[src/rtl/go_pkg.sv]
// Shared definitions for the Go turn sequencer: stone colours, pass encoding
// and the one-hot sequencer state type.
package go_pkg;

    localparam logic [1:0] EMPTY     = 2'b00;
    localparam logic [1:0] BLACK     = 2'b01;
    localparam logic [1:0] WHITE     = 2'b10;
    localparam logic [7:0] PASS_MOVE = 8'hFF;
    localparam int         BOARD_DIM = 9;

    typedef enum logic [5:0] {
        S_IDLE      = 6'b000001,
        S_WAIT_MOVE = 6'b000010,
        S_PLACE     = 6'b000100,
        S_WAIT_DONE = 6'b001000,
        S_SWITCH    = 6'b010000,
        S_GAME_OVER = 6'b100000
    } state_t;

endpackage

[src/rtl/go_turn_timer.sv]
// Per-turn cycle counter. Expire stays asserted once the limit is reached so a
// turn resumed after an illegal move cannot slip past the deadline.
module go_turn_timer #(
    parameter logic [31:0] TURN_TIMEOUT = 32'd0
) (
    input  logic clk_in,
    input  logic reset,
    input  logic clear,
    input  logic enable,
    output logic expire
);

    logic [31:0] cnt;

    always_ff @(posedge clk_in) begin
        if (reset || clear) begin
            cnt <= 32'd0;
        end else if (enable && !expire) begin
            cnt <= cnt + 32'd1;
        end
    end

    assign expire = (TURN_TIMEOUT != 32'd0) && enable && (cnt >= TURN_TIMEOUT - 32'd1);

endmodule

[src/rtl/go_turn_sequencer.sv]
// Two-player 9x9 Go turn sequencer: grants turns, forwards moves to the board
// engine, tracks move/pass counts, per-turn timeout and game over.
module go_turn_sequencer
    import go_pkg::*;
#(
    parameter logic [31:0] TURN_TIMEOUT = 32'd0
) (
    input  logic       clk_in,
    input  logic       reset,
    input  logic       start,
    input  logic       p0_move_ready,
    input  logic [7:0] p0_move,
    input  logic       p1_move_ready,
    input  logic [7:0] p1_move,
    input  logic       place_done,
    input  logic       place_illegal,
    output logic       p0_my_turn,
    output logic       p1_my_turn,
    output logic       place_req,
    output logic [7:0] place_move,
    output logic [1:0] place_color,
    output logic       illegal_pulse,
    output logic       timeout_pulse,
    output logic [7:0] move_count,
    output logic [1:0] pass_count,
    output logic       game_over
);

    function automatic logic [7:0] sat_inc8(input logic [7:0] v);
        return (v == 8'hFF) ? v : v + 8'd1;
    endfunction

    state_t     state;
    logic [1:0] turn;

    logic       in_wait;
    logic       turn_ready;
    logic [7:0] turn_move;
    logic       move_valid;
    logic       tmr_expire;
    logic       timeout_hit;
    logic       pass_event;
    logic       leave_wait;
    logic       start_ok;
    logic       tmr_clear;

    assign in_wait     = (state == S_WAIT_MOVE);
    assign turn_ready  = (turn == BLACK) ? p0_move_ready : p1_move_ready;
    assign turn_move   = (turn == BLACK) ? p0_move : p1_move;
    assign move_valid  = in_wait && turn_ready;
    // A genuine move on the expiry cycle takes priority over the timeout.
    assign timeout_hit = in_wait && tmr_expire && !turn_ready;
    assign pass_event  = (move_valid && (turn_move == PASS_MOVE)) || timeout_hit;
    assign leave_wait  = move_valid || timeout_hit;
    assign start_ok    = start && ((state == S_IDLE) || (state == S_GAME_OVER));
    assign tmr_clear   = (state == S_SWITCH) || start_ok;

    go_turn_timer #(
        .TURN_TIMEOUT(TURN_TIMEOUT)
    ) u_timer (
        .clk_in(clk_in),
        .reset (reset),
        .clear (tmr_clear),
        .enable(in_wait),
        .expire(tmr_expire)
    );

    always_ff @(posedge clk_in) begin
        if (reset) begin
            state         <= S_IDLE;
            turn          <= BLACK;
            p0_my_turn    <= 1'b0;
            p1_my_turn    <= 1'b0;
            place_req     <= 1'b0;
            place_move    <= 8'd0;
            place_color   <= 2'b00;
            illegal_pulse <= 1'b0;
            timeout_pulse <= 1'b0;
            move_count    <= 8'd0;
            pass_count    <= 2'd0;
            game_over     <= 1'b0;
        end else begin
            place_req     <= 1'b0;
            illegal_pulse <= 1'b0;
            timeout_pulse <= 1'b0;
            // my_turn rises one cycle after entering WAIT_MOVE and drops as soon as the turn is used
            p0_my_turn    <= in_wait && !leave_wait && (turn == BLACK);
            p1_my_turn    <= in_wait && !leave_wait && (turn == WHITE);

            case (state)
                S_IDLE, S_GAME_OVER: begin
                    if (start) begin
                        move_count <= 8'd0;
                        pass_count <= 2'd0;
                        turn       <= BLACK;
                        game_over  <= 1'b0;
                        state      <= S_WAIT_MOVE;
                    end
                end
                S_WAIT_MOVE: begin
                    if (pass_event) begin
                        timeout_pulse <= timeout_hit;
                        pass_count    <= pass_count + 2'd1;
                        if (pass_count == 2'd1) begin
                            game_over <= 1'b1;
                            state     <= S_GAME_OVER;
                        end else begin
                            state <= S_SWITCH;
                        end
                    end else if (move_valid) begin
                        place_move  <= turn_move;
                        place_color <= turn;
                        state       <= S_PLACE;
                    end
                end
                S_PLACE: begin
                    place_req <= 1'b1;
                    state     <= S_WAIT_DONE;
                end
                S_WAIT_DONE: begin
                    if (place_done) begin
                        if (place_illegal) begin
                            illegal_pulse <= 1'b1;
                            state         <= S_WAIT_MOVE;
                        end else begin
                            pass_count <= 2'd0;
                            move_count <= sat_inc8(move_count);
                            state      <= S_SWITCH;
                        end
                    end
                end
                S_SWITCH: begin
                    turn  <= (turn == BLACK) ? WHITE : BLACK;
                    state <= S_WAIT_MOVE;
                end
                default: begin
                    state <= S_IDLE;
                end
            endcase
        end
    end

endmodule

[config.mk]
export PLATFORM = ihp-sg13g2
export DESIGN_NAME = go_turn_sequencer
export DESIGN_NICKNAME = d
export VERILOG_FILES = /design/src/rtl/go_pkg.sv /design/src/rtl/go_turn_timer.sv /design/src/rtl/go_turn_sequencer.sv
export SDC_FILE = /design/constraint.sdc
export NUM_CORES = 1
export LEC_CHECK = 0
export BUFFER_PORTS_ARGS = -buffer_cell sg13g2_buf_2
export CAP_MARGIN = 10
export CORE_MARGIN = 25
export CORE_UTILIZATION = 59
export CTS_CLUSTER_DIAMETER = 150
export DETAILED_ROUTE_END_ITERATION = 10
export PLACE_DENSITY = 0.87
export SETUP_SLACK_MARGIN = 0.15
export SYNTH_ARGS = -nofsm -noshare
export SYNTH_HDL_FRONTEND = slang
export SYNTH_SLANG_ARGS = --single-unit
[constraint.sdc]
create_clock -name clk_in -period 2.11 [get_ports clk_in]
set_input_delay 0.3165 -clock clk_in [delete_from_list [all_inputs] [get_ports clk_in]]
set_output_delay 0.3165 -clock clk_in [all_outputs]
set_load 0.01 [all_outputs]
==> results of run 1 <==
## through the flow
stage | utilization [%] | setup WS [ns] | instances
6_report | 77.7 | 0.580 | 311
3_3_place_gp | 74.6 | 0.653 | 295
2_1_floorplan | - | 0.862 | 250
4_1_cts | 77.7 | 0.614 | 311
3_5_place_dp | 74.6 | 0.617 | 295
5_1_grt | 77.7 | 0.432 | 311
## routing by layer
| layer | track usage (%) | share of wire, % | wire length, um |
|---|---|---|---|
| Metal4 | 0 | 2.0 | 136 |
| Metal2 | 15.6 | 54 | 3740 |
| Metal3 | 10.0 | 44 | 3070 |
| Metal5 | 0 | 0 | 0 |
## power by group through the flow
stage / Sequential [W] / Clock [W] / Combinational (W)
after floorplan: 0.000894 / 0 / 0.000155
after global placement: 0.000894 / 0 / 0.000199
after detailed placement: 0.000895 / 0 / 0.000202
after CTS: 0.000885 / 0.000328 / 0.000203
after global routing: 0.000887 / 0.000359 / 0.000226
final: 0.000885 / 0.000320 / 0.000206
## worst paths after layout
kind                            depth (start not counted)             to  slack [ns]
worst max-delay path                                    6       state[4]        0.58
worst max register to register                          6       state[4]        0.58
worst min-delay path                                    2     p0_my_turn        0.25
worst min register to register                          2  place_move[6]        0.31
## synthesized netlist by cell type (4+ instances only)
master    count  area share [%]
and3_1        4             1.5
o21ai_1      11             2.9
nand3_1       7             1.8
nor3_1       11             2.9
nand4_1       6             1.9
nor4_2        4             2.5
nor2b_1       6             1.6
a21oi_1      17             4.5
and4_1        4             1.7
or2_1         4             1.1
nand2b_1     15             4.0
dfrbpq_1     33              47
nand2_1      20             4.2
and2_1        8             2.1
inv_1        14             2.2
mux2_1       11             5.8
buf_1         6             1.3
nor2_1       12             2.5
nor4_1        6             1.9
## sequential cells by signal, summed over array words and instances, names as in the netlist, 2 cells and up
register / count
move_count: 8
place_move: 8
state: 6
pass_count: 2
place_color: 2
turn: 2
## final cells by class
class | count | share of cell area (%)
clock inverter | 7 | 0.901
clock buffer | 9 | 3.09
inverter | 14 | 1.80
multi-input combinational | 158 | 38.6
sequential | 33 | 38.2
tie | 34 | 5.83
timing repair buffer | 56 | 11.6
## logic make-up after synthesis
kind of cell              Yosys count  synth area share [%]
AOI/OAI and AO/OA                  36                  10.4
xor gates and xnor gates            1                 0.422
buffers and inverters              25                  5.12
DFF                                33                  47.0
muxes                              11                  5.80
other                               2                 0.422
and+or+nand+nor                   110                  30.8
==> results.toml, run 1 <==
[clocking]
cts.sinks = 33
cts_buffer_depth = 2
cts_resized = 0
cts_tree = "done"
cts_hold_buffers = 0
cts-root-buf = "buf_4"
cts_buffers = 9
path_clk_slew_ns = 0.04
insertion_delay_ns = 0.22
h-tree-depth = 3
postCtsSetupRepairBufs = 0

[drt]
dr.pass1.iters = 4
drt.antenna.violating_nets = 0
wirelength_um = 6950
route.detailed.drc = 0
detail_route.wl_per_cell_um = 22.3
vias = 1754
routed_via_density = 5.64
drt_iter0_drc = 76

[worst_setup_path]
critPathTopFamily = "simple AND/OR/NAND/NOR gates"
cpPeakStageDelay_ns = 0.33
cp.required_ns = 2.20
endpoint_kind = "register"
cp_data_arrival_time_ns = 1.62
r2r-start = "turn[1]"
path_max_fanout = 8
critical_path.startpoint = "turn[1]"
criticalPathCategory = "register to register"
critPathLaunchType = "register"
crit_buf_inv = 1
path_cells = "nand2b_1 -> buf_1 -> nand3_1 -> a221oi_1 -> a22oi_1 -> nor3_1"
slowest_stage = "a221oi_1"

[die]
core_um2 = 5450
fp.dieH_um = 126
start_util_pct = 63.1
num_rows = 19
die_w_um = 126
taps = 0
io-pin-count = 49
die_area_um2 = 16000

[timing]
fin_crit_ns = 1.53
setup_viol = 0
hold_viol = 0
hold_ws_ns = 0.248
finClkSkew_ns = 0.00737
fin_tns_setup_ns = 0
max_freq_mhz = 654
rsz0062_at_grt = "false"
worst_pin_slew_ns = 0.308
period_share_pct = 72.5
slew_headroom_pct = 87.7
drv_fanout = 0
drv_slew = 0

[yosys]
synthesis.area_um2 = 3440
synth_ff_type = "dfrbpq_1"
yosysWarnings = 1
seq_area_frac_synth_pct = 47.0
ys_types = 29
syn_avg_cell_area_um2 = 15.8
netlist_instances = 218
ys_ff_latch = 33

[global_route]
grt_overflow = 0
grt_first_pass_wirelength_um = 11100
grt_max_degree = 9
grt_pass1_vias = 1775
track_usage_pct = 6.24
antenna_found_initial = 0

[pwr]
intPower_w = 0.00112
switchingPower_w = 0.000286
p_clk_share_pct = 22.7
seqPwrFrac_pct = 62.7
peakVddDrop_mv = 2.67
p_per_area_nw_per_um2 = 333
p_leak_nw = 94.7
combPwrFrac_pct = 14.6
swShare_pct = 20.3
p_total_w = 0.00141

[flow_run]
max-cap-violations = 0

[cells_and_area]
drive_gt1_share_pct = 19.3
diodes = 0
final_common_cell = "buf_2"
stdcell_area_um2 = 4230
n_fill_cell = 253
final_nets = 329
seq_area_um2 = 1620
multi_input_area_um2 = 1630
layout_common_cells = "buf_2 (47), dfrbpq_1 (33), tiehi (33), inv_1 (21), nand2_1 (20)"
syn_to_final_growth_pct = 23.1

[placement]
dpl_cell_area_um2 = 4060
place_hpwl_um = 5730
port-buffer-count = 47
globalplace.congestion = 0.480

[run_status]
status = "finished clean"

[min_path]
min_from = "p0_move_ready"
hold_path.class = "input port to register"
Power figures use the tool's default switching activity.
==> inputs of run 2 (changes only) <==
--- a/config.mk
+++ b/config.mk
@@ -8,10 +8,10 @@
 export BUFFER_PORTS_ARGS = -buffer_cell sg13g2_buf_2
 export CAP_MARGIN = 10
 export CORE_MARGIN = 25
-export CORE_UTILIZATION = 59
+export CORE_UTILIZATION = 49
 export CTS_CLUSTER_DIAMETER = 150
 export DETAILED_ROUTE_END_ITERATION = 10
-export PLACE_DENSITY = 0.87
+export PLACE_DENSITY = 0.77
 export SETUP_SLACK_MARGIN = 0.15
 export SYNTH_ARGS = -nofsm -noshare
 export SYNTH_HDL_FRONTEND = slang
==> constraint.sdc (replaced) <==
create_clock -name clk_in -period 1.4 [get_ports clk_in]
set_input_delay 0.21 -clock clk_in [delete_from_list [all_inputs] [get_ports clk_in]]
set_output_delay 0.21 -clock clk_in [all_outputs]
set_load 0.01 [all_outputs]
==> run 2 against run 1 <==
Clock power rose by 54%. Sequential power up 51%. Utilization decreased by 9.5 points. Total power is 55% higher. Largest power group unchanged. Highest routed layer unchanged. Sequential share of layout area shrank 2.0 points. Critical endpoint is now move_count[3]. Cell count grew 6.8%. First-iteration DRC count grew 51%. Combinational power is 70% higher. Clock skew is 0.0011 ns lower.
==> results.toml, run 2 (same netlist as run 1, synthesis figures left out) <==
[worst_setup_path]
cp_data_arrival_time_ns = 1.34
cp.required_ns = 1.51
cpPeakStageDelay_ns = 0.21
criticalPathCategory = "register to register"
path_max_fanout = 6
endpoint_kind = "register"
cpMostUsedCell = "nor4_2"
slowest_stage = "dfrbpq_2"
critPathLaunchType = "register"
path_cells = "nor4_2 -> a22oi_1 -> or2_2 -> nor4_2 -> mux2_1"

[drt]
dr.pass1.iters = 4
vias = 1826
wirelength_um = 7200
wl_metal2_um = 3970
drt.antenna.violating_nets = 0
detail_route.wl_per_cell_um = 21.7
metal3_length_um = 3030
drt_iter0_drc = 115
routed_via_density = 5.50
route.detailed.drc = 0
wl_metal4_um = 194

[die]
core_um2 = 6590
fp.dieH_um = 134
die_area_um2 = 17900
num_rows = 21
start_util_pct = 52.2
io-pin-count = 49
die_w_um = 134
taps = 0

[clocking]
cts_buffer_depth = 2
cts_buffers = 9
insertion_delay_ns = 0.22
cts_tree = "done"
cts-root-buf = "buf_4"
path_clk_slew_ns = 0.04
cts.sinks = 33
h-tree-depth = 3

[timing]
drv_fanout = 0
setup_slack_ns = 0.168
max_freq_mhz = 812
finClkSkew_ns = 0.00631
period_share_pct = 88.0
setup_viol = 0
rsz0062_at_grt = "true"
slew_headroom_pct = 91.5
fin_tns_setup_ns = 0
worst_pin_slew_ns = 0.214
fin_crit_ns = 1.23
drv_slew = 0
hold_viol = 0

[cells_and_area]
final_common_cell = "buf_2"
reg.largest.list = "move_count (8), place_move (8), state (6)"
syn_to_final_growth_pct = 30.7
final_nets = 350
n_fill_cell = 343
layout_common_cells = "buf_2 (53), tiehi (33), dfrbpq_1 (28), buf_1 (23), inv_1 (21)"
diodes = 0
drive_gt1_share_pct = 26.2

[pwr]
peakVddDrop_mv = 4.98
p_leak_nw = 150
p_per_area_nw_per_um2 = 485

[global_route]
track_usage_pct = 5.58
grt_pass1_vias = 1870
grt_first_pass_wirelength_um = 11100
antenna_found_initial = 0
grt_overflow = 0
grt_max_degree = 9

[placement]
place_hpwl_um = 5570
preCtsSetupSlack_ns = 0.0790
port-buffer-count = 47
globalplace.congestion = 0.473

[min_path]
hold_path.class = "input port to register"

[flow_run]
max-cap-violations = 0

[run_status]
status = "finished clean"
[run 2: area by class of cell]
type	instances	area [um2]	area share, %
repair buffers	77	671	14.9
clock buffers	9	131	2.91
inverters	14	76.2	1.70
flip-flops and latches	33	1630	36.2
multi-input cells	158	1710	37.9
tie cells	34	247	5.49
clock inverters	7	38.1	0.848
[run 2: per-layer routing]
| metal | up-vias | global-route usage (%) | share of wire (%) |
|---|---|---|---|
| Metal1 | 973 | - | - |
| Metal2 | 815 | 14.5 | 55 |
| Metal4 | 0 | 0 | 2.7 |
| Metal3 | 38 | 8.49 | 42 |
| Metal5 | - | 0 | 0 |
[run 2: report_power, final]
group          internal [W]  switching (W)
Sequential          0.00132      0.0000221
Clock              0.000250       0.000243
Combinational      0.000158       0.000192
[run 2: path summary, 6_finish.rpt]
path,start,end,slack (ns),cells past startpoint
setup / recovery,state[2],move_count[3],0.17,5
hold / removal,p0_move_ready,p0_my_turn,0.13,2
setup reg to reg,state[2],move_count[3],0.17,5
hold reg to reg,place_color[0],place_color[0],0.30,2
[run 2: critical path: cells and delay by family, from the launching register on]
| kind | cells | cell delay [ns] |
|---|---|---|
| AO/OA/AOI/OAI | 1 | 0.13 |
| flip-flops | 1 | 0.21 |
| multiplexers | 1 | 0.19 |
| AND/OR/NAND/NOR | 3 | 0.57 |
[run 2: stage by stage]
| step | power, W | utilization [%] | cells | cell area [um2] | hold WS, ns |
|---|---|---|---|---|---|
| final | 0.00218 | 68.2 | 332 | 4490 | 0.132 |
| after global routing | 0.00227 | 68.2 | 332 | 4490 | 0.123 |
| after CTS | 0.00216 | 65.6 | 321 | 4330 | 0.121 |
| after detailed placement | 0.00166 | 62.5 | 303 | 4120 | 0.294 |
| after global placement | 0.00166 | 62.5 | 303 | 4120 | 0.284 |
| after floorplan | 0.00158 | - | 250 | 3670 | 0.271 |
[run 2: what timing repair did]
action / in CTS / in global routing
pin swaps: 2 / 10
hold buffers: 0 / 0
resized for setup: 3 / 22
endpoints found under the setup margin: 15 / 27
setup buffers: 2 / 11
